Note: the PDK is modified. The flow below ran on IHP SG13G2 with a modified .lib file, in which the cells' delays, pin capacitances and power were randomly rescaled. The results are therefore not those of the original IHP SG13G2. The other PDK files (.lef, .gds, wire RC) are unchanged.

### src/rtl/add12u_err_monitor.sv
`default_nettype none
// ==== add12u_err_monitor : error statistics (count, errors, sum|err|, worst case) for W-bit adders ====
// ==== rev 1.0 ====

module add12u_err_monitor #(
    parameter int W     = 12,
    parameter int CNT_W = 32,
    parameter int SUM_W = 48
) (
    input  logic             clk,
    input  logic             rst_n,
    input  logic             start,
    input  logic [CNT_W-1:0] num_samples,
    input  logic             in_valid,
    output logic             in_ready,
    input  logic [W-1:0]     in_a,
    input  logic [W-1:0]     in_b,
    input  logic [W:0]       in_o,
    output logic             busy,
    output logic             done,
    output logic [CNT_W-1:0] sample_cnt,
    output logic [CNT_W-1:0] err_cnt,
    output logic [SUM_W-1:0] sum_abs_err,
    output logic [W:0]       max_err,
    output logic [W-1:0]     max_a,
    output logic [W-1:0]     max_b,
    output logic             sat
);

    typedef enum logic [1:0] {
        IDLE  = 2'd0,
        RUN   = 2'd1,
        DRAIN = 2'd2,
        DONE  = 2'd3
    } state_t;

    state_t           state, state_nxt;
    logic [CNT_W-1:0] n_lat, n_lat_nxt;
    logic [CNT_W-1:0] accepted, accepted_nxt;
    logic             ready_nxt;
    logic             xfer;
    logic             arm;

    logic [W:0]       exact;
    logic [W:0]       err_in;
    logic             v1, v2;
    logic [W:0]       s1_err, s2_err;
    logic [W-1:0]     s1_a, s1_b, s2_a, s2_b;
    logic [SUM_W:0]   sum_ext;

    assign xfer   = in_valid & in_ready;
    assign arm    = start & ((state == IDLE) || (state == DONE));
    assign busy   = (state == RUN) || (state == DRAIN);
    assign done   = (state == DONE);

    assign exact  = {1'b0, in_a} + {1'b0, in_b};
    assign err_in = (exact >= in_o) ? (exact - in_o) : (in_o - exact);

    // Extra top bit catches the carry that signals accumulator clipping.
    assign sum_ext = {1'b0, sum_abs_err} + {{(SUM_W-W){1'b0}}, s2_err};

    always_comb begin
        state_nxt    = state;
        n_lat_nxt    = n_lat;
        accepted_nxt = accepted;
        ready_nxt    = 1'b0;
        case (state)
            IDLE, DONE: begin
                if (start) begin
                    state_nxt    = RUN;
                    n_lat_nxt    = num_samples;
                    accepted_nxt = '0;
                    ready_nxt    = (num_samples != '0);
                end
            end
            RUN: begin
                if (accepted >= n_lat) begin
                    state_nxt = DRAIN;
                end else begin
                    if (xfer) begin
                        accepted_nxt = accepted + CNT_W'(1);
                    end
                    ready_nxt = (accepted_nxt < n_lat);
                end
            end
            DRAIN: begin
                if (!v1 && !v2) begin
                    state_nxt = DONE;
                end
            end
            default: state_nxt = IDLE;
        endcase
    end

    always_ff @(posedge clk or negedge rst_n) begin
        if (!rst_n) begin
            state    <= IDLE;
            n_lat    <= '0;
            accepted <= '0;
            in_ready <= 1'b0;
        end else begin
            state    <= state_nxt;
            n_lat    <= n_lat_nxt;
            accepted <= accepted_nxt;
            in_ready <= ready_nxt;
        end
    end

    always_ff @(posedge clk or negedge rst_n) begin
        if (!rst_n) begin
            v1     <= 1'b0;
            v2     <= 1'b0;
            s1_err <= '0;
            s1_a   <= '0;
            s1_b   <= '0;
            s2_err <= '0;
            s2_a   <= '0;
            s2_b   <= '0;
        end else begin
            v1 <= xfer;
            v2 <= v1;
            if (xfer) begin
                s1_err <= err_in;
                s1_a   <= in_a;
                s1_b   <= in_b;
            end
            if (v1) begin
                s2_err <= s1_err;
                s2_a   <= s1_a;
                s2_b   <= s1_b;
            end
        end
    end

    always_ff @(posedge clk or negedge rst_n) begin
        if (!rst_n) begin
            sample_cnt  <= '0;
            err_cnt     <= '0;
            sum_abs_err <= '0;
            max_err     <= '0;
            max_a       <= '0;
            max_b       <= '0;
            sat         <= 1'b0;
        end else if (arm) begin
            sample_cnt  <= '0;
            err_cnt     <= '0;
            sum_abs_err <= '0;
            max_err     <= '0;
            max_a       <= '0;
            max_b       <= '0;
            sat         <= 1'b0;
        end else if (v2) begin
            sample_cnt <= sample_cnt + CNT_W'(1);
            if (s2_err != '0) begin
                err_cnt <= err_cnt + CNT_W'(1);
            end
            if (sum_ext[SUM_W]) begin
                sum_abs_err <= '1;
                sat         <= 1'b1;
            end else begin
                sum_abs_err <= sum_ext[SUM_W-1:0];
            end
            // Strict compare keeps the first operands that hit the worst error.
            if (s2_err > max_err) begin
                max_err <= s2_err;
                max_a   <= s2_a;
                max_b   <= s2_b;
            end
        end
    end

endmodule

`default_nettype wire

### config.mk
export PLATFORM = ihp-sg13g2
export DESIGN_NAME = add12u_err_monitor
export DESIGN_NICKNAME = d
export VERILOG_FILES = /design/src/rtl/add12u_err_monitor.sv
export SDC_FILE = /design/constraint.sdc
export NUM_CORES = 1
export LEC_CHECK = 0
export BUFFER_PORTS_ARGS = -buffer_cell sg13g2_buf_2
export CAP_MARGIN = 20
export CELL_PAD_IN_SITES_DETAIL_PLACEMENT = 0
export CELL_PAD_IN_SITES_GLOBAL_PLACEMENT = 2
export CORE_ASPECT_RATIO = 0.6
export CORE_MARGIN = 18
export CORE_UTILIZATION = 42
export CTS_BUF_LIST = sg13g2_buf_8
export CTS_CLUSTER_SIZE = 8
export DETAILED_ROUTE_END_ITERATION = 16
export HOLD_SLACK_MARGIN = 0.12
export LIB_FILES = /design/modified/sg13g2_stdcell_typ_1p20V_25C.lib
export PLACE_DENSITY_LB_ADDON = 0.1
export SYNTH_ARGS = -nofsm -noshare
export SYNTH_HDL_FRONTEND = slang
export SYNTH_SLANG_ARGS = --single-unit
### constraint.sdc
create_clock -name clk -period 7.1 [get_ports clk]
set_input_delay 1.065 -clock clk [delete_from_list [all_inputs] [get_ports clk]]
set_output_delay 1.065 -clock clk [all_outputs]
set_load 0.01 [all_outputs]
### ihp-sg13g2_excerpts/config.mk
# From ihp-sg13g2/config.mk (excerpt)
# The design's config.mk overrides what is set with ?=.
export DONT_USE_CELLS += \
sg13g2_lgcp_1 \
sg13g2_sighold \
sg13g2_slgcp_1 \
sg13g2_dfrbp_2
export IO_PLACER_V ?= Metal2
export IO_PLACER_H ?= Metal3
export MIN_ROUTING_LAYER    ?= Metal2
export MAX_ROUTING_LAYER    ?= Metal5
### ihp-sg13g2_excerpts/tech.lef
# From ihp-sg13g2/lef/sg13g2_tech.lef (excerpt)
LAYER Metal2
  TYPE ROUTING ;
  DIRECTION VERTICAL ;
  PITCH 0.48 ;
  WIDTH 0.20 ;
END Metal2
LAYER Metal3
  TYPE ROUTING ;
  DIRECTION HORIZONTAL ;
  PITCH 0.42 ;
  WIDTH 0.20 ;
END Metal3
LAYER Metal4
  TYPE ROUTING ;
  DIRECTION VERTICAL ;
  PITCH 0.48 ;
  WIDTH 0.20 ;
END Metal4
LAYER Metal5
  TYPE ROUTING ;
  DIRECTION HORIZONTAL ;
  PITCH 0.42 ;
  WIDTH 0.20 ;
END Metal5
# From ihp-sg13g2/lef/sg13g2_stdcell.lef (excerpt)
SITE CoreSite
  CLASS CORE ;
  SIZE 0.48 BY 3.78 ;
END CoreSite
### ihp-sg13g2_excerpts/setRC.tcl
# From ihp-sg13g2/setRC.tcl (excerpt)
# Resistance in kohm and capacitance in pF, per um of wire. Final timing uses extracted values instead.
set_layer_rc -layer Metal2 -resistance 2.53519E-03 -capacitance 1.69121E-04
set_layer_rc -layer Metal3 -resistance 1.54329E-03 -capacitance 1.82832E-04
set_layer_rc -layer Metal4 -resistance 6.31424E-04 -capacitance 1.66454E-04
set_layer_rc -layer Metal5 -resistance 6.84051E-04 -capacitance 8.57431E-05
set_wire_rc -signal -resistance 2.07259E-03 -capacitance 1.73072E-04
set_wire_rc -clock -resistance 2.48603E-03 -capacitance 1.44812E-04
### ihp-sg13g2_excerpts/modified/cells.lib
/* modified .lib (not the original values) */
/* An excerpt, not the whole library; the values are the modified ones that the flow read. It holds,
   for a selection of cell families, the type with the most total area after synthesis of run 1. It
   also covers part of the worst setup path after synthesis of run 1. Delay tables are given for
   some arcs of that path, cut to the rows and columns near its slews and loads. Where several
   tables fit an arc's edges, the slowest sets its delay; tables that set no delay on this path are
   left out. The other tables are samples, cut to their first index points. Everything else is left
   out. */
/* /design/modified/sg13g2_stdcell_typ_1p20V_25C.lib (modified) */
library (sg13g2_stdcell_typ_1p20V_25C) {
  delay_model : table_lookup;
  capacitive_load_unit (1,pf);
  leakage_power_unit : "1pW";
  time_unit : "1ns";
  voltage_unit : "1V";
  nom_voltage : 1.2;
  power_lut_template (POWER_7x7ds1) {
    variable_1 : input_transition_time;
    variable_2 : total_output_net_capacitance;
  }
  lu_table_template (TIMING_DELAY_7x7ds1) {
    variable_1 : input_net_transition;
    variable_2 : total_output_net_capacitance;
  }
  power_lut_template (passive_POWER_7x1ds1) {
    variable_1 : input_transition_time;
  }
  cell (sg13g2_a21oi_1) {
    area : 9.072;
    cell_leakage_power : 156.833;
    pin (Y) {
      direction : "output";
      function : "!((A1*A2)+B1)";
    }
    pin (A1) {
      direction : "input";
      capacitance : 0.00337559;
    }
    pin (A2) {
      direction : "input";
      capacitance : 0.00341543;
    }
    pin (B1) {
      direction : "input";
      capacitance : 0.00322368;
    }
  }
  cell (sg13g2_a221oi_1) {
    area : 14.5152;
    pin (Y) {
      direction : "output";
      function : "!((A1*A2)+(B1*B2)+C1)";
      timing () {
        related_pin : "A2";
        timing_sense : negative_unate;
        timing_type : combinational;
        when : "(A1 * B1 * !B2 * !C1)";
        cell_rise (TIMING_DELAY_7x7ds1) {
          index_1 ("0.0186, 0.0966");
          index_2 ("0.001, 0.0234");
          values ( \
            "0.18149, 0.486967", \
            "0.227799, 0.535199" \
          );
        }
      }
    }
    pin (A1) {
      direction : "input";
      capacitance : 0.00332254;
    }
    pin (A2) {
      direction : "input";
      capacitance : 0.00336277;
    }
    pin (B1) {
      direction : "input";
      capacitance : 0.00327547;
    }
    pin (B2) {
      direction : "input";
      capacitance : 0.00338306;
    }
    pin (C1) {
      direction : "input";
      capacitance : 0.00319861;
    }
  }
  cell (sg13g2_and2_1) {
    area : 9.072;
    cell_leakage_power : 214.672;
    pin (X) {
      direction : "output";
      function : "(A*B)";
    }
    pin (A) {
      direction : "input";
      capacitance : 0.00259341;
    }
    pin (B) {
      direction : "input";
      capacitance : 0.00258684;
    }
  }
  cell (sg13g2_and3_1) {
    area : 12.7008;
    pin (X) {
      direction : "output";
      function : "(A*B*C)";
      timing () {
        related_pin : "A";
        timing_sense : positive_unate;
        timing_type : combinational;
        cell_rise (TIMING_DELAY_7x7ds1) {
          index_1 ("0.0186, 0.0966, 0.174");
          index_2 ("0.001, 0.0234, 0.039");
          values ( \
            "0.13575, 0.249917, 0.316301", \
            "0.183767, 0.298705, 0.365524", \
            "0.218722, 0.335978, 0.40283" \
          );
        }
      }
    }
    pin (A) {
      direction : "input";
      capacitance : 0.00258643;
    }
    pin (B) {
      direction : "input";
      capacitance : 0.0025647;
    }
    pin (C) {
      direction : "input";
      capacitance : 0.00257293;
    }
  }
  cell (sg13g2_buf_1) {
    area : 7.2576;
    cell_leakage_power : 230.563;
    pin (X) {
      direction : "output";
      function : "A";
      timing () {
        related_pin : "A";
        timing_sense : positive_unate;
        timing_type : combinational;
        cell_rise (TIMING_DELAY_7x7ds1) {
          index_1 ("0.0186, 0.0966, 0.174");
          index_2 ("0.001, 0.0234");
          values ( \
            "0.0755454, 0.175279", \
            "0.126121, 0.226827", \
            "0.157758, 0.259584" \
          );
        }
      }
    }
    pin (A) {
      direction : "input";
      capacitance : 0.00325928;
    }
  }
  cell (sg13g2_dfrbpq_1) {
    area : 48.9888;
    cell_leakage_power : 648.355;
    pin (Q) {
      direction : "output";
      function : "IQ";
      timing () {
        related_pin : "CLK";
        timing_sense : non_unate;
        timing_type : rising_edge;
        cell_rise (TIMING_DELAY_7x7ds1) {
          index_1 ("0.0186, 0.0966, 0.174");
          index_2 ("0.001, 0.0234");
          values ( \
            "0.198516, 0.281376", \
            "0.246231, 0.329822", \
            "0.278831, 0.362268" \
          );
        }
      }
    }
    pin (CLK) {
      direction : "input";
      capacitance : 0.00396064;
      internal_power () {
        rise_power (passive_POWER_7x1ds1) {
          index_1 ("0.0186, 0.0966");
          values ( \
            "0.00662808, 0.0063963" \
          );
        }
      }
    }
    pin (D) {
      direction : "input";
      capacitance : 0.00203006;
    }
    pin (RESET_B) {
      direction : "input";
      capacitance : 0.00727392;
    }
    ff (IQ,IQN) {
      clear : "RESET_B'";
      clocked_on : "CLK";
      next_state : "D";
    }
  }
  cell (sg13g2_inv_1) {
    area : 5.4432;
    cell_leakage_power : 98.915;
    pin (Y) {
      direction : "output";
      function : "!(A)";
      timing () {
        related_pin : "A";
        timing_sense : negative_unate;
        timing_type : combinational;
        cell_rise (TIMING_DELAY_7x7ds1) {
          index_1 ("0.0186, 0.0966, 0.174");
          index_2 ("0.001, 0.0234, 0.039");
          values ( \
            "0.0407181, 0.168096, 0.253711", \
            "0.0788701, 0.25221, 0.341237", \
            "0.0979294, 0.318839, 0.418249" \
          );
        }
      }
    }
    pin (A) {
      direction : "input";
      capacitance : 0.00358431;
    }
  }
  cell (sg13g2_mux2_1) {
    area : 18.144;
    cell_leakage_power : 381.825;
    pin (X) {
      direction : "output";
      function : "(!S*A0)+(S*A1)";
      timing () {
        related_pin : "A0";
        timing_sense : positive_unate;
        timing_type : combinational;
        cell_rise (TIMING_DELAY_7x7ds1) {
          index_1 ("0.0186, 0.0966");
          index_2 ("0.001, 0.0234");
          values ( \
            "0.0909821, 0.172309", \
            "0.13188, 0.213591" \
          );
        }
      }
    }
    pin (A0) {
      direction : "input";
      capacitance : 0.00330885;
    }
    pin (A1) {
      direction : "input";
      capacitance : 0.00343269;
    }
    pin (S) {
      direction : "input";
      capacitance : 0.00600987;
    }
  }
  cell (sg13g2_nand2_1) {
    area : 7.2576;
    cell_leakage_power : 181.99;
    pin (Y) {
      direction : "output";
      function : "!(A*B)";
    }
    pin (A) {
      direction : "input";
      capacitance : 0.00308795;
    }
    pin (B) {
      direction : "input";
      capacitance : 0.00318659;
    }
  }
  cell (sg13g2_nand4_1) {
    area : 10.8864;
    pin (Y) {
      direction : "output";
      function : "!(A*B*C*D)";
      timing () {
        related_pin : "D";
        timing_sense : negative_unate;
        timing_type : combinational;
        cell_rise (TIMING_DELAY_7x7ds1) {
          index_1 ("0.0966, 0.174");
          index_2 ("0.001, 0.0234, 0.039");
          values ( \
            "0.0702816, 0.149715, 0.196103", \
            "0.0910583, 0.187622, 0.23806" \
          );
        }
      }
    }
    pin (A) {
      direction : "input";
      capacitance : 0.003072;
    }
    pin (B) {
      direction : "input";
      capacitance : 0.00322106;
    }
    pin (C) {
      direction : "input";
      capacitance : 0.0032411;
    }
    pin (D) {
      direction : "input";
      capacitance : 0.00320929;
    }
  }
  cell (sg13g2_nor2_1) {
    area : 7.2576;
    cell_leakage_power : 135.995;
    pin (Y) {
      direction : "output";
      function : "!(A+B)";
    }
    pin (A) {
      direction : "input";
      capacitance : 0.00462183;
    }
    pin (B) {
      direction : "input";
      capacitance : 0.00443697;
    }
  }
  cell (sg13g2_nor4_1) {
    area : 10.8864;
    pin (Y) {
      direction : "output";
      function : "!(A+B+C+D)";
      timing () {
        related_pin : "C";
        timing_sense : negative_unate;
        timing_type : combinational;
        cell_rise (TIMING_DELAY_7x7ds1) {
          index_1 ("0.0186, 0.0966");
          index_2 ("0.001, 0.0234, 0.039");
          values ( \
            "0.143518, 0.535886, 0.805354", \
            "0.178702, 0.573869, 0.844271" \
          );
        }
      }
    }
    pin (A) {
      direction : "input";
      capacitance : 0.00453986;
    }
    pin (B) {
      direction : "input";
      capacitance : 0.00456456;
    }
    pin (C) {
      direction : "input";
      capacitance : 0.00451794;
    }
    pin (D) {
      direction : "input";
      capacitance : 0.00430554;
    }
  }
  cell (sg13g2_o21ai_1) {
    area : 9.072;
    cell_leakage_power : 257.079;
    pin (Y) {
      direction : "output";
      function : "!((A1+A2)*B1)";
      timing () {
        related_pin : "A1";
        timing_sense : negative_unate;
        timing_type : combinational;
        cell_fall (TIMING_DELAY_7x7ds1) {
          index_1 ("0.174, 0.3294");
          index_2 ("0.001, 0.0234, 0.039");
          values ( \
            "0.11865, 0.272313, 0.36175", \
            "0.14714, 0.336005, 0.435535" \
          );
        }
      }
      internal_power () {
        related_pin : "B1";
        rise_power (POWER_7x7ds1) {
          index_1 ("0.0186, 0.0966, 0.174");
          index_2 ("0.001, 0.0234, 0.039");
          values ( \
            "0.0012946, 0.00168719, 0.00168136", \
            "0.00117737, 0.00150676, 0.00153655", \
            "0.00129071, 0.00139619, 0.00150042" \
          );
        }
      }
    }
    pin (A1) {
      direction : "input";
      capacitance : 0.00380985;
    }
    pin (A2) {
      direction : "input";
      capacitance : 0.00377488;
    }
    pin (B1) {
      direction : "input";
      capacitance : 0.00362688;
    }
  }
  cell (sg13g2_or2_1) {
    area : 9.072;
    cell_leakage_power : 297.578;
    pin (X) {
      direction : "output";
      function : "(A+B)";
    }
    pin (A) {
      direction : "input";
      capacitance : 0.00313531;
    }
    pin (B) {
      direction : "input";
      capacitance : 0.00291734;
    }
  }
  cell (sg13g2_or4_1) {
    area : 14.5152;
    pin (X) {
      direction : "output";
      function : "(A+B+C+D)";
      timing () {
        related_pin : "C";
        timing_sense : positive_unate;
        timing_type : combinational;
        cell_rise (TIMING_DELAY_7x7ds1) {
          index_1 ("0.174, 0.3294");
          index_2 ("0.001, 0.0234, 0.039");
          values ( \
            "0.161191, 0.247447, 0.301974", \
            "0.208306, 0.298198, 0.352779" \
          );
        }
      }
    }
    pin (A) {
      direction : "input";
      capacitance : 0.00328657;
    }
    pin (B) {
      direction : "input";
      capacitance : 0.00317138;
    }
    pin (C) {
      direction : "input";
      capacitance : 0.00312978;
    }
    pin (D) {
      direction : "input";
      capacitance : 0.00302551;
    }
  }
  cell (sg13g2_xnor2_1) {
    area : 14.5152;
    cell_leakage_power : 397.325;
    pin (Y) {
      direction : "output";
      function : "!(A^B)";
      timing () {
        related_pin : "B";
        timing_sense : positive_unate;
        timing_type : combinational;
        when : "A";
        cell_fall (TIMING_DELAY_7x7ds1) {
          index_1 ("0.0966, 0.174, 0.3294");
          index_2 ("0.001, 0.0234");
          values ( \
            "0.12475, 0.237145", \
            "0.149698, 0.263482", \
            "0.185466, 0.302417" \
          );
        }
      }
      internal_power () {
        related_pin : "B";
        rise_power (POWER_7x7ds1) {
          index_1 ("0.0186, 0.0966, 0.174");
          index_2 ("0.001, 0.0234, 0.039");
          values ( \
            "0.00525008, 0.00522826, 0.00510915", \
            "0.00502753, 0.00513158, 0.00510629", \
            "0.00503121, 0.00514078, 0.00510449" \
          );
        }
      }
    }
    pin (A) {
      direction : "input";
      capacitance : 0.00618397;
    }
    pin (B) {
      direction : "input";
      capacitance : 0.00559714;
    }
  }
}
The following results are with the modified .lib, not the original.
* Use of the excerpt's cells after synthesis of run 1 *
instances and area
  cell type                      number  total area (sq um)
  dfrbpq_1                       293     14353.7
  o21ai_1                        264     2395.0
  xnor2_1                        117     1698.3
  nand2_1                        212     1538.6
  nor2_1                         205     1487.8
  mux2_1                         79      1433.4
  buf_1                          120     870.9
  a21oi_1                        93      843.7
  and2_1                         56      508.0
  a221oi_1                       34      493.5
  nand4_1                        44      479.0
  inv_1                          85      462.7
  or2_1                          27      244.9
  nor4_1                         19      206.8
  and3_1                         13      165.1
  or4_1                          3       43.5
  types not in the excerpt (22)  459     5139.1
  total                          2123    32364.2

* Cell delays on the worst setup path before layout of run 1 *
Ideal clock, no wire load.

start of the path
  path type = input-to-reg
  input arrival = 1.0650 ns

arcs
  cell type  timing arc  edge in and out  input transition (ns)  fanout  load (pF)  cell delay (ns)
  buf_4      A->X        rise->rise       0.0000                 7       0.0293     0.1276
  and3_1     A->X        rise->rise       0.0690                 1       0.0033     0.1785
  buf_1      A->X        rise->rise       0.0518                 3       0.0124     0.1482
  a221oi_1   C1->Y       rise->fall       0.0927                 1       0.0033     0.0862
  a221oi_1   B1->Y       fall->rise       0.1324                 1       0.0056     0.2650
  buf_4      A->X        rise->rise       0.2211                 7       0.0300     0.2747
  nor2_2     A->Y        rise->fall       0.0833                 8       0.0282     0.1343
  xnor2_1    B->Y        fall->fall       0.1533                 1       0.0121     0.1994
  buf_8      A->X        fall->fall       0.1289                 9       0.0334     0.1859
  a221oi_1   A2->Y       fall->rise       0.0485                 1       0.0039     0.2391
  o21ai_1    A1->Y       rise->fall       0.1936                 3       0.0092     0.1801
  nand4_1    B->Y        fall->rise       0.1207                 1       0.0033     0.0766
  nand3_1    B->Y        rise->fall       0.0599                 1       0.0121     0.1420
  buf_8      A->X        fall->fall       0.1314                 6       0.0194     0.1794
  a22oi_1    B1->Y       fall->rise       0.0413                 1       0.0056     0.1425
  buf_4      A->X        rise->rise       0.1449                 6       0.0188     0.2219
  a221oi_1   A2->Y       rise->fall       0.0630                 1       0.0037     0.1323
  buf_2      A->X        fall->fall       0.1193                 4       0.0221     0.2029
  nor4_1     C->Y        fall->rise       0.0743                 2       0.0077     0.2872
  or4_1      C->X        rise->rise       0.2831                 1       0.0036     0.2044
  a22oi_1    B1->Y       rise->fall       0.0444                 1       0.0031     0.0869
  nand4_1    D->Y        fall->rise       0.1061                 1       0.0020     0.0765

at the end point
  data arrival time = 4.8366 ns
  required time = 6.9401 ns
  slack = 2.1035 ns

The following results are with the modified .lib, not the original.
==> results.cfg, run 1 <==
[run_status]
status = finished clean

[synth]
netlist.top_cell.by_area = sg13g2_dfrbpq_1
synth_area_per_cell_sq_um = 15.2
postSynthNetCount = 2196
synth_ff_type = sg13g2_dfrbpq_1
netlist_area_sq_mm = 0.0324
synth_cell_types = 38
synth.area.top_cells = sg13g2_dfrbpq_1 (44%), sg13g2_o21ai_1 (7.4%), sg13g2_xnor2_1 (5.2%)
synthDominantCellAreaShare_pct = 44.4
ys_seq_area_share_pct = 44.4
number_of_instances_in_the_synthesized_netlist = 2123
number_of_storage_elements_in_the_synthesis_netlist = 293
synth-warning-count = 1

[global_routing]
grt_start_max_net_pins = 9
grt.overflow.total = 0
grtUsagemetal4_pct = 0.0173
number_of_antenna_violations_at_the_first_check_in_global_routing = 0
grtUsagemetal2_pct = 19.8
metal3_usage_pct = 18.0
grt_pass1_wl_um = 110000
first_global_vias = 15800
global_route.peak_usage_layer = Metal2
grt.total_usage_pct = 9.44

[sta]
report.final.setup_viol = 0
fin_skew_ps = 23.9
timing_max_transition_violations_final = 0
total_neg_setup_slack_ps = 0
setup_repair_after_global_routing_missed_its_margin = no
worstMarginPinSlew_ps = 1020
worst_case_setup_margin_in_the_final_layout_ps = 1190
pins_over_their_fanout_limit = 0
relSlewSlack_pct = 59.5
post-route-min-period_ps = 5910
fmax_mhz = 169
finalCritPeriodShare_pct = 83.2
hold_ws_ps = 373
timing.final.hold_violations = 0

[final_layout]
nets = 2438
antenna_cells = 0
drive_above_1_share_pct = 12.6
postLayoutCoreUtil_pct = 46.2
layout.cell_area.non_filler_sq_mm = 0.0350
synthToLayoutAreaGrowth_pct = 8.21
layout.cells.non_filler = 2367

[cts]
cts_setup_buffers = 0
tritoncts.num_buffers = 46
ctsRootBufferMaster = sg13g2_buf_8
clock_tree.buffer_depth = 3
clock_sink_count = 293
cts_tree = built
cts_resized = 0
cts.clk_slew.worst_paths_ps = 70
cts_hold_repair.buffers = 0
clk-insertion-delay-late_ps = 570
htreeDepth = 3

[worst_setup_path]
worst_ep_required_time_ps = 7520
crit_fanout = 8
setup.worst_path.class = primary input to flip-flop
timing.critical_path.to_type = flip-flop
cp_data_arrival_time_ps = 6320
critPathLaunchType = primary input

[detailed_routing]
drt_iter0_drc = 665
wirelength_um = 72700
postRouteAntennaNets = 0
via_count = 14900
drt_pass1_iterations = 5
wl_per_cell_um = 30.7
drc = 0
detail_route.vias_per_cell = 6.31

[run]
maxCapViolCount = 0

[power_and_ir_drop]
max-vdd-ir-drop_mv = 3.14
power_density_mw_per_mm2 = 125
total_power_mw = 4.37
power.static_leakage_nw = 4190

[floorplan]
row_count = 56
num_io_pins = 226
taps = 0
initial_util_pct = 42.7
core_region_area_sq_mm = 0.0758
chipHeight_um = 251
dieArea_sq_mm = 0.0990
floorplan.die.width_um = 394

[placed_design]
dp_slack_ps = 767
dp_hpwl_um = 58600
portBuffers = 225
place.detailed.instances = 2317
post_dp_cell_area_sq_mm = 0.0338
place_congestion = 0.489

[worst_hold_path]
holdCritPathClass = flip-flop to flip-flop
## synthesized netlist by cell type (all sizes together) (45+ instances only)
cell type	count
nand2	213
nor2	213
o21ai	264
inv	85
nand2b	45
dfrbpq	293
buf	197
mux2	79
nor3	51
a21oi	96
and2	56
xor2	67
nand3	88
xnor2	117
## area by class of cell
cell class                 count  area, sq um
clock buffer                  50         1180
multi-input combinational   1548        15800
inverter                      85          463
fill                        4571        40800
sequential                   293        14400
timing repair buffer         391         3260
## report_power, final
part	internal, mW	total (mW)	switching (mW)
Clock	0.320	0.879	0.555
Combinational	0.464	1.46	0.991
Sequential	1.70	2.04	0.333
Total	2.49	4.37	1.88
## sequential cells by signal, indices dropped and copies added, names as in the netlist, 13 cells and up
signal       flops
n_lat           32
max_err         13
accepted        32
s1_err          13
err_cnt         32
sample_cnt      32
s2_err          13
sum_abs_err     48
## worst paths after layout
check | depth (start not counted) | from | slack (ps) | to
worst max-delay path | 17 | in_a[0] | 1190 | s1_err[11]
worst min-delay path | 0 | v1 | 370 | v2
worst max register to register | 17 | s2_err[2] | 1460 | sum_abs_err[40]
worst min register to register | 0 | v1 | 370 | v2
max in group asynchronous | 6 | rst_n | 4160 | sum_abs_err[30]
min in group asynchronous | 2 | rst_n | 1180 | n_lat[17]
## cells in the final DEF, fill, tap and decap left out, types with 49 or more instances in the layout
master,n
sg13g2_dfrbpq_1,293
sg13g2_o21ai_1,264
sg13g2_buf_2,226
sg13g2_nand2_1,212
sg13g2_nor2_1,205
sg13g2_buf_1,164
sg13g2_xnor2_1,117
sg13g2_a21oi_1,93
sg13g2_nand3_1,88
sg13g2_inv_1,85
sg13g2_mux2_1,79
sg13g2_xor2_1,67
sg13g2_and2_1,56
sg13g2_buf_8,50
sg13g2_nor3_1,49
## kinds of logic (layout without fill, tap and decap cells)
family / count (synthesis) / in the layout / share of synthesized area (%)
AOI/OAI and AO/OA: 447 / 447 / 13.6
xor gates and xnor gates: 184 / 184 / 8.25
buffers and inverters: 282 / 526 / 6.92
and+or+nand+nor: 838 / 838 / 22.5
DFF: 293 / 293 / 44.4
muxes: 79 / 79 / 4.43
## critical path: stages
cell,delay [ps]
sg13g2_buf_2,140
sg13g2_and2_1,220
sg13g2_o21ai_1,190
sg13g2_a221oi_1,910
sg13g2_nor2_2,490
sg13g2_xnor2_1,290
sg13g2_buf_1,330
sg13g2_a21oi_1,180
sg13g2_a21oi_1,270
sg13g2_nand4_1,160
sg13g2_nand3_1,180
sg13g2_a22oi_1,360
sg13g2_a221oi_1,670
sg13g2_nor4_1,280
sg13g2_or4_1,290
sg13g2_a22oi_1,150
sg13g2_nand4_1,140
## per-layer routing
layer   vias to the layer above  wire length [um]  share of wire, %
Metal3                      132             38000                52
Metal4                        2               618              0.85
Metal5                        -                18             0.025
Metal2                     6887             34100                47
Metal1                     7906                 -                 -
Power figures use the tool's default switching activity.
==> inputs of run 2 (changes only) <==
- ABC_AREA: unset -> 1
- CORE_UTILIZATION: 42 -> 34
- clock period: 7.1 -> 5.3 ns (I/O delays scaled with it)
The following results are with the modified .lib, not the original.
==> run 2 against run 1 <==
Sequential power is 25% higher. Largest cell class is now registers. Count of clock-buffer cells in the layout unchanged. Critical endpoint is now sum_abs_err[23]. Synthesized cell count grew 2.9%. Combinational power rose by 18%. Register-to-register slack got worse by 1000 ps. Sequential share of layout area up 1.7 points. Highest routed layer is now Metal4.
==> results.cfg, run 2 <==
[placed_design]
place_congestion = 0.479
place.detailed.instances = 2457
portBuffers = 225
dp_hpwl_um = 55800

[final_layout]
registers.top_by_ff_count = sum_abs_err
commonest_non_fill_non_tap_cell_in_the_layout = sg13g2_nand2_1
layout.filler_cells = 5668
antenna_cells = 0
final_cell_mix = sg13g2_nand2_1 (602), sg13g2_inv_1 (308), sg13g2_dfrbpq_1 (293), sg13g2_o21ai_1 (268), sg13g2_buf_2 (229)
layout.cells.non_filler = 2509
drive_above_1_share_pct = 12.5
nets = 2580
synthToLayoutAreaGrowth_pct = 11.7
max_reg_flops = 48
layout.area.seq_sq_mm = 0.0144
multi_input_area_sq_mm = 0.0133

[synth]
yosys-top-cells-count = sg13g2_nand2_1 (602), sg13g2_inv_1 (308), sg13g2_dfrbpq_1 (293), sg13g2_o21ai_1 (268), sg13g2_nand3_1 (140)
netlist.top_cell.by_area = sg13g2_dfrbpq_1
synthDominantCellAreaShare_pct = 47.7
synth_area_per_cell_sq_um = 13.8
postSynthNetCount = 2257
number_of_instances_in_the_synthesized_netlist = 2184
synth.area.top_cells = sg13g2_dfrbpq_1 (48%), sg13g2_nand2_1 (15%), sg13g2_o21ai_1 (8.1%)
synth-warning-count = 1
synth_cell_types = 31
netlist_area_sq_mm = 0.0301
ys_seq_area_share_pct = 47.7
synthMostInstantiatedCell = sg13g2_nand2_1
synth_ff_type = sg13g2_dfrbpq_1
number_of_storage_elements_in_the_synthesis_netlist = 293

[detailed_routing]
wirelength_um = 68800
drc = 0
drt_iter0_drc = 541
wl_per_cell_um = 27.4
postRouteAntennaNets = 0
via_count = 14400
detail_route.vias_per_cell = 5.74
drt_pass1_iterations = 5
wl_metal2_um = 34500
metal3RoutedLength_um = 34000
route.metal4.wl_um = 299

[sta]
fmax_mhz = 206
timing.final.hold_violations = 0
timing_max_transition_violations_final = 0
finalCritPeriodShare_pct = 91.7
fin_skew_ps = 25.1
relSlewSlack_pct = 76.8
total_neg_setup_slack_ps = 0
pins_over_their_fanout_limit = 0
setup_repair_after_global_routing_missed_its_margin = no
post-route-min-period_ps = 4860
worstMarginPinSlew_ps = 581
report.final.setup_viol = 0

[global_routing]
first_global_vias = 15400
grtUsagemetal2_pct = 17.3
global_route.peak_usage_layer = Metal2
grtUsagemetal4_pct = 0
grt.overflow.total = 0
grt.total_usage_pct = 7.88
number_of_antenna_violations_at_the_first_check_in_global_routing = 0
grt_start_max_net_pins = 9
metal3_usage_pct = 14.4
grt_pass1_wl_um = 106000

[worst_hold_path]
worst_hold_path.num_cells = 2
worstHoldEndpoint = s2_a[5]
holdCritPathClass = flip-flop to flip-flop
min_from = s1_a[5]

[floorplan]
taps = 0
floorplan.die.width_um = 420
dieArea_sq_mm = 0.112
row_count = 60
initial_util_pct = 34.6
core_region_area_sq_mm = 0.0870
num_io_pins = 226
chipHeight_um = 266

[run]
maxCapViolCount = 0

[worst_setup_path]
rr_worst_depth = 26
timing.critical_path.to_type = flip-flop
setup.worst_path.class = flip-flop to flip-flop
critPathLaunchType = flip-flop
cp_data_arrival_time_ps = 5230
r2r-end = sum_abs_err[23]
crit_fanout = 8
worst_r2r_startpoint = s2_err[1]
worst_ep_required_time_ps = 5670
worst-r2r-setup-slack_ps = 440

[power_and_ir_drop]
internal_power_mw = 3.19
power_density_mw_per_mm2 = 163
net-switching-power_mw = 2.27
swShare_pct = 41.5
power.static_leakage_nw = 5340
max-vdd-ir-drop_mv = 5.01
power.sequential.fraction_pct = 46.7
power.clock.fraction_pct = 21.5
p_comb_share_pct = 31.7

[cts]
ctsRootBufferMaster = sg13g2_buf_8
htreeDepth = 3
cts.clk_slew.worst_paths_ps = 60
tritoncts.num_buffers = 46
clk-insertion-delay-late_ps = 570
cts_tree = built
clock_tree.buffer_depth = 3
clock_sink_count = 293

[run_status]
status = finished clean
[run 2: worst max-delay path, cell delays in order, from the launching register on]
cell and delay, ps:
sg13g2_dfrbpq_1 320, sg13g2_xor2_1 220, sg13g2_nand2b_1 80, sg13g2_and2_1 150, sg13g2_nand2_1 70, sg13g2_nand3_1 70
sg13g2_nand2_1 60, sg13g2_nand2_1 80, sg13g2_nand2b_1 90, sg13g2_nand3_1 110, sg13g2_nand2b_1 80, sg13g2_nand3_1 100
sg13g2_nand2b_1 100, sg13g2_nand4_1 110, sg13g2_nand2b_1 110, sg13g2_nand3_1 150, sg13g2_nand2b_1 170, sg13g2_nor2_1 300
sg13g2_nand4_1 410, sg13g2_nor2_2 310, sg13g2_nand3b_1 260, sg13g2_nor2_2 320, sg13g2_nand4_1 380, sg13g2_buf_1 380
sg13g2_nand2b_1 90, sg13g2_nand2_1 70, sg13g2_o21ai_1 80
[run 2: cell type report]
cell class                      instances  share of cell area (%)
Inverter                              310                    5.03
Multi-Input combinational cell       1491                    39.6
Sequential cell                       293                    42.7
Timing Repair Buffer                  365                    9.20
Clock buffer                           50                    3.51
[run 2: what timing repair did]
action,CTS,global route
setup buffers,0,2
hold buffers,0,0
setup endpoints to repair,0,42
resized for setup,0,1
[run 2: kinds of logic (layout without fill, tap and decap cells)]
family	Yosys count	in the layout	share of synthesized area, %
XOR/XNOR	72	72	3.47
AND/OR/NAND/NOR	1067	1067	29.2
flip-flops	293	293	47.7
multiplexers	27	27	1.63
AO/OA/AOI/OAI	325	325	9.86
buffers and inverters	400	725	8.14
[run 2: stage by stage]
step | hold WS, ps | utilization, % | power [mW] | worst slack [ps] | cell area (sq um)
2_1_floorplan | 252 | - | 3.66 | 924 | 30100
3_3_place_gp | 363 | 37.3 | 4.36 | 608 | 32400
3_5_place_dp | 367 | 37.3 | 4.36 | 379 | 32400
4_1_cts | 387 | 38.6 | 5.54 | 317 | 33600
5_1_grt | 399 | 38.6 | 5.90 | 4.68 | 33600
6_report | 383 | 38.6 | 5.47 | 440 | 33600
[run 2: how the worst max path moves through the flow]
stage	from	to	slack [ps]	depth (start not counted)
6_report	s2_err[1]	sum_abs_err[23]	440	26
5_1_grt	s2_err[1]	sum_abs_err[23]	5	26
4_1_cts	s2_err[1]	sum_abs_err[6]	320	26
3_5_place_dp	s2_err[1]	sum_abs_err[9]	380	26
3_3_place_gp	s2_err[1]	sum_abs_err[7]	610	26
2_1_floorplan	in_valid	in_ready	920	26
[run 2: layer usage]
| layer | share of wire [%] | vias up |
|---|---|---|
| Metal5 | 0 | - |
| Metal4 | 0.43 | 0 |
| Metal3 | 49 | 73 |
| Metal2 | 50 | 6473 |
| Metal1 | - | 7851 |
[run 2: power groups by stage]
stage / clock, mW / sequential (mW) / combinational, mW
after floorplan: 0 / 2.50 / 1.16
after global placement: 0 / 2.60 / 1.76
after detailed placement: 0 / 2.60 / 1.76
after CTS: 1.21 / 2.57 / 1.77
after global routing: 1.29 / 2.62 / 1.99
final: 1.18 / 2.55 / 1.73
==> inputs of run 3 (changes only) <==
- CORE_MARGIN: 18 -> unset
The following results are with the modified .lib, not the original.
==> run 3 against run 2 <==
Utilization barely moved. Non-clock buffer count rose by 5. Die area fell by 0.61%. Largest power group unchanged. Setup slack improved by 140 ps. Clock power barely moved. Maximum frequency rose by 2.9%. Critical path depth rose by 1. Sequential share of layout area barely moved. Register-to-register slack improved by 140 ps. Total power rose by 0.68%. Clock skew fell by 4.3 ps.
==> results.cfg, run 3 (synthesis results as in run 2) <==
[sta]
worstMarginPinSlew_ps = 533
fmax_mhz = 212
relSlewSlack_pct = 78.7
fin_skew_ps = 20.8
timing_max_transition_violations_final = 0
worst_case_setup_margin_in_the_final_layout_ps = 575
hold_ws_ps = 374
pins_over_their_fanout_limit = 0
timing.final.hold_violations = 0
finalCritPeriodShare_pct = 89.2
report.final.setup_viol = 0
setup_repair_after_global_routing_missed_its_margin = no
total_neg_setup_slack_ps = 0
post-route-min-period_ps = 4730

[final_layout]
layout.filler_cells = 5649
max_reg_flops = 48
drive_above_1_share_pct = 12.4
final_cell_mix = sg13g2_nand2_1 (602), sg13g2_inv_1 (308), sg13g2_dfrbpq_1 (293), sg13g2_o21ai_1 (268), sg13g2_buf_2 (227)
synthToLayoutAreaGrowth_pct = 11.8
postLayoutCoreUtil_pct = 38.7
layout.area.seq_sq_mm = 0.0144
antenna_cells = 0
commonest_non_fill_non_tap_cell_in_the_layout = sg13g2_nand2_1
multi_input_area_sq_mm = 0.0133
nets = 2585
registers.top_by_ff_count = sum_abs_err

[run]
maxCapViolCount = 0

[power_and_ir_drop]
total_power_mw = 5.50
power.clock.fraction_pct = 21.5
max-vdd-ir-drop_mv = 6.66
power.sequential.fraction_pct = 46.7
p_comb_share_pct = 31.8
power_density_mw_per_mm2 = 164
swShare_pct = 41.9
net-switching-power_mw = 2.31
power.static_leakage_nw = 5340
internal_power_mw = 3.19

[global_routing]
grt.total_usage_pct = 8.27
grt.overflow.total = 0
grt_start_max_net_pins = 9
grt_pass1_wl_um = 108000
number_of_antenna_violations_at_the_first_check_in_global_routing = 0
global_route.peak_usage_layer = Metal2
metal3_usage_pct = 15.4
first_global_vias = 15700
grtUsagemetal2_pct = 17.8
grtUsagemetal4_pct = 0

[worst_setup_path]
crit_fanout = 7
critPathLaunch = s2_err[1]
timing.critical_path.to_type = flip-flop
delay_of_the_slowest_critical_path_stage_ps = 350
kind_of_cell_adding_the_most_delay_to_the_critical_path = simple AND/OR/NAND/NOR gates
crit_path_top_delay_cell = sg13g2_nor2_2
worst_r2r_startpoint = s2_err[1]
setup.worst_path.class = flip-flop to flip-flop
worst_ep_required_time_ps = 5700
worst_path_most_repeated_cell = sg13g2_nand2b_1
worst-r2r-setup-slack_ps = 570
critPathLaunchType = flip-flop
cp.buffers_inverters = 2
cp_data_arrival_time_ps = 5120

[detailed_routing]
drc = 0
drt_iter0_drc = 494
detail_route.vias_per_cell = 5.83
wl_per_cell_um = 28.3
via_count = 14700
postRouteAntennaNets = 0
drt_pass1_iterations = 4
wirelength_um = 71200

[floorplan]
dieArea_sq_mm = 0.111
floorplan.die.width_um = 419
taps = 0
num_io_pins = 226
core_region_area_sq_mm = 0.0870
row_count = 60
initial_util_pct = 34.6
chipHeight_um = 265

[placed_design]
dp_slack_ps = 360
portBuffers = 225
dp_hpwl_um = 57800
place_congestion = 0.494

[cts]
clk-insertion-delay-late_ps = 580
cts_hold_repair.buffers = 0
clock_tree.buffer_depth = 3
clock_sink_count = 293
htreeDepth = 3
ctsRootBufferMaster = sg13g2_buf_8
cts.clk_slew.worst_paths_ps = 70
cts_tree = built
tritoncts.num_buffers = 46

[worst_hold_path]
min_from = s1_err[4]
holdCritPathClass = flip-flop to flip-flop

[run_status]
status = finished clean
run 3: cell count changes in the layout (fill, tap and decap cells not counted):
cell,before,now
sg13g2_buf_1,132,139
sg13g2_buf_2,229,227
run 3: per-stage QoR:
stage               instance area (sq um)  cells
finish                              33600   2514
global route                        33600   2514
CTS                                 33600   2513
detailed placement                  32500   2463
global placement                    32500   2463
floorplan                           30100   2184
run 3: tightest hold or removal path, stage by stage (launching register included):
cell,delay (ps)
sg13g2_dfrbpq_1,240
sg13g2_nand2_1,50
sg13g2_o21ai_1,60
run 3: what timing repair did:
| item | in CTS | in global routing |
|---|---|---|
| endpoints found under the hold margin | 0 | 0 |
| resized for setup | 0 | 1 |
| setup buffers | 0 | 1 |
| setup endpoints to repair | 0 | 29 |
run 3: per-layer routing:
| metal | vias up | wire (um) |
|---|---|---|
| Metal3 | 98 | 36200 |
| Metal2 | 6690 | 34500 |
| Metal1 | 7873 | - |
| Metal5 | - | 10 |
| Metal4 | 4 | 514 |
run 3: worst paths after layout:
kind / endpoint / cells past startpoint
max: sum_abs_err[23] / 27
min: s2_err[4] / 2
max reg2reg: sum_abs_err[23] / 27
max in group asynchronous: n_lat[3] / 4
min in group asynchronous: max_a[0] / 2
min reg2reg: s2_err[4] / 2
run 3: area by class of cell:
type	instances	share of cell area (%)
flip-flops and latches	293	42.7
multi-input cells	1491	39.5
repair buffers	370	9.29
inverters	310	5.03
clock buffers	50	3.50
run 3: power groups by stage:
stage	clock network, mW	logic [mW]	registers (mW)
after floorplan	0	1.16	2.50
final	1.18	1.75	2.57
after global placement	0	1.77	2.62
after CTS	1.20	1.78	2.59
after detailed placement	0	1.77	2.62
after global routing	1.29	2.01	2.63
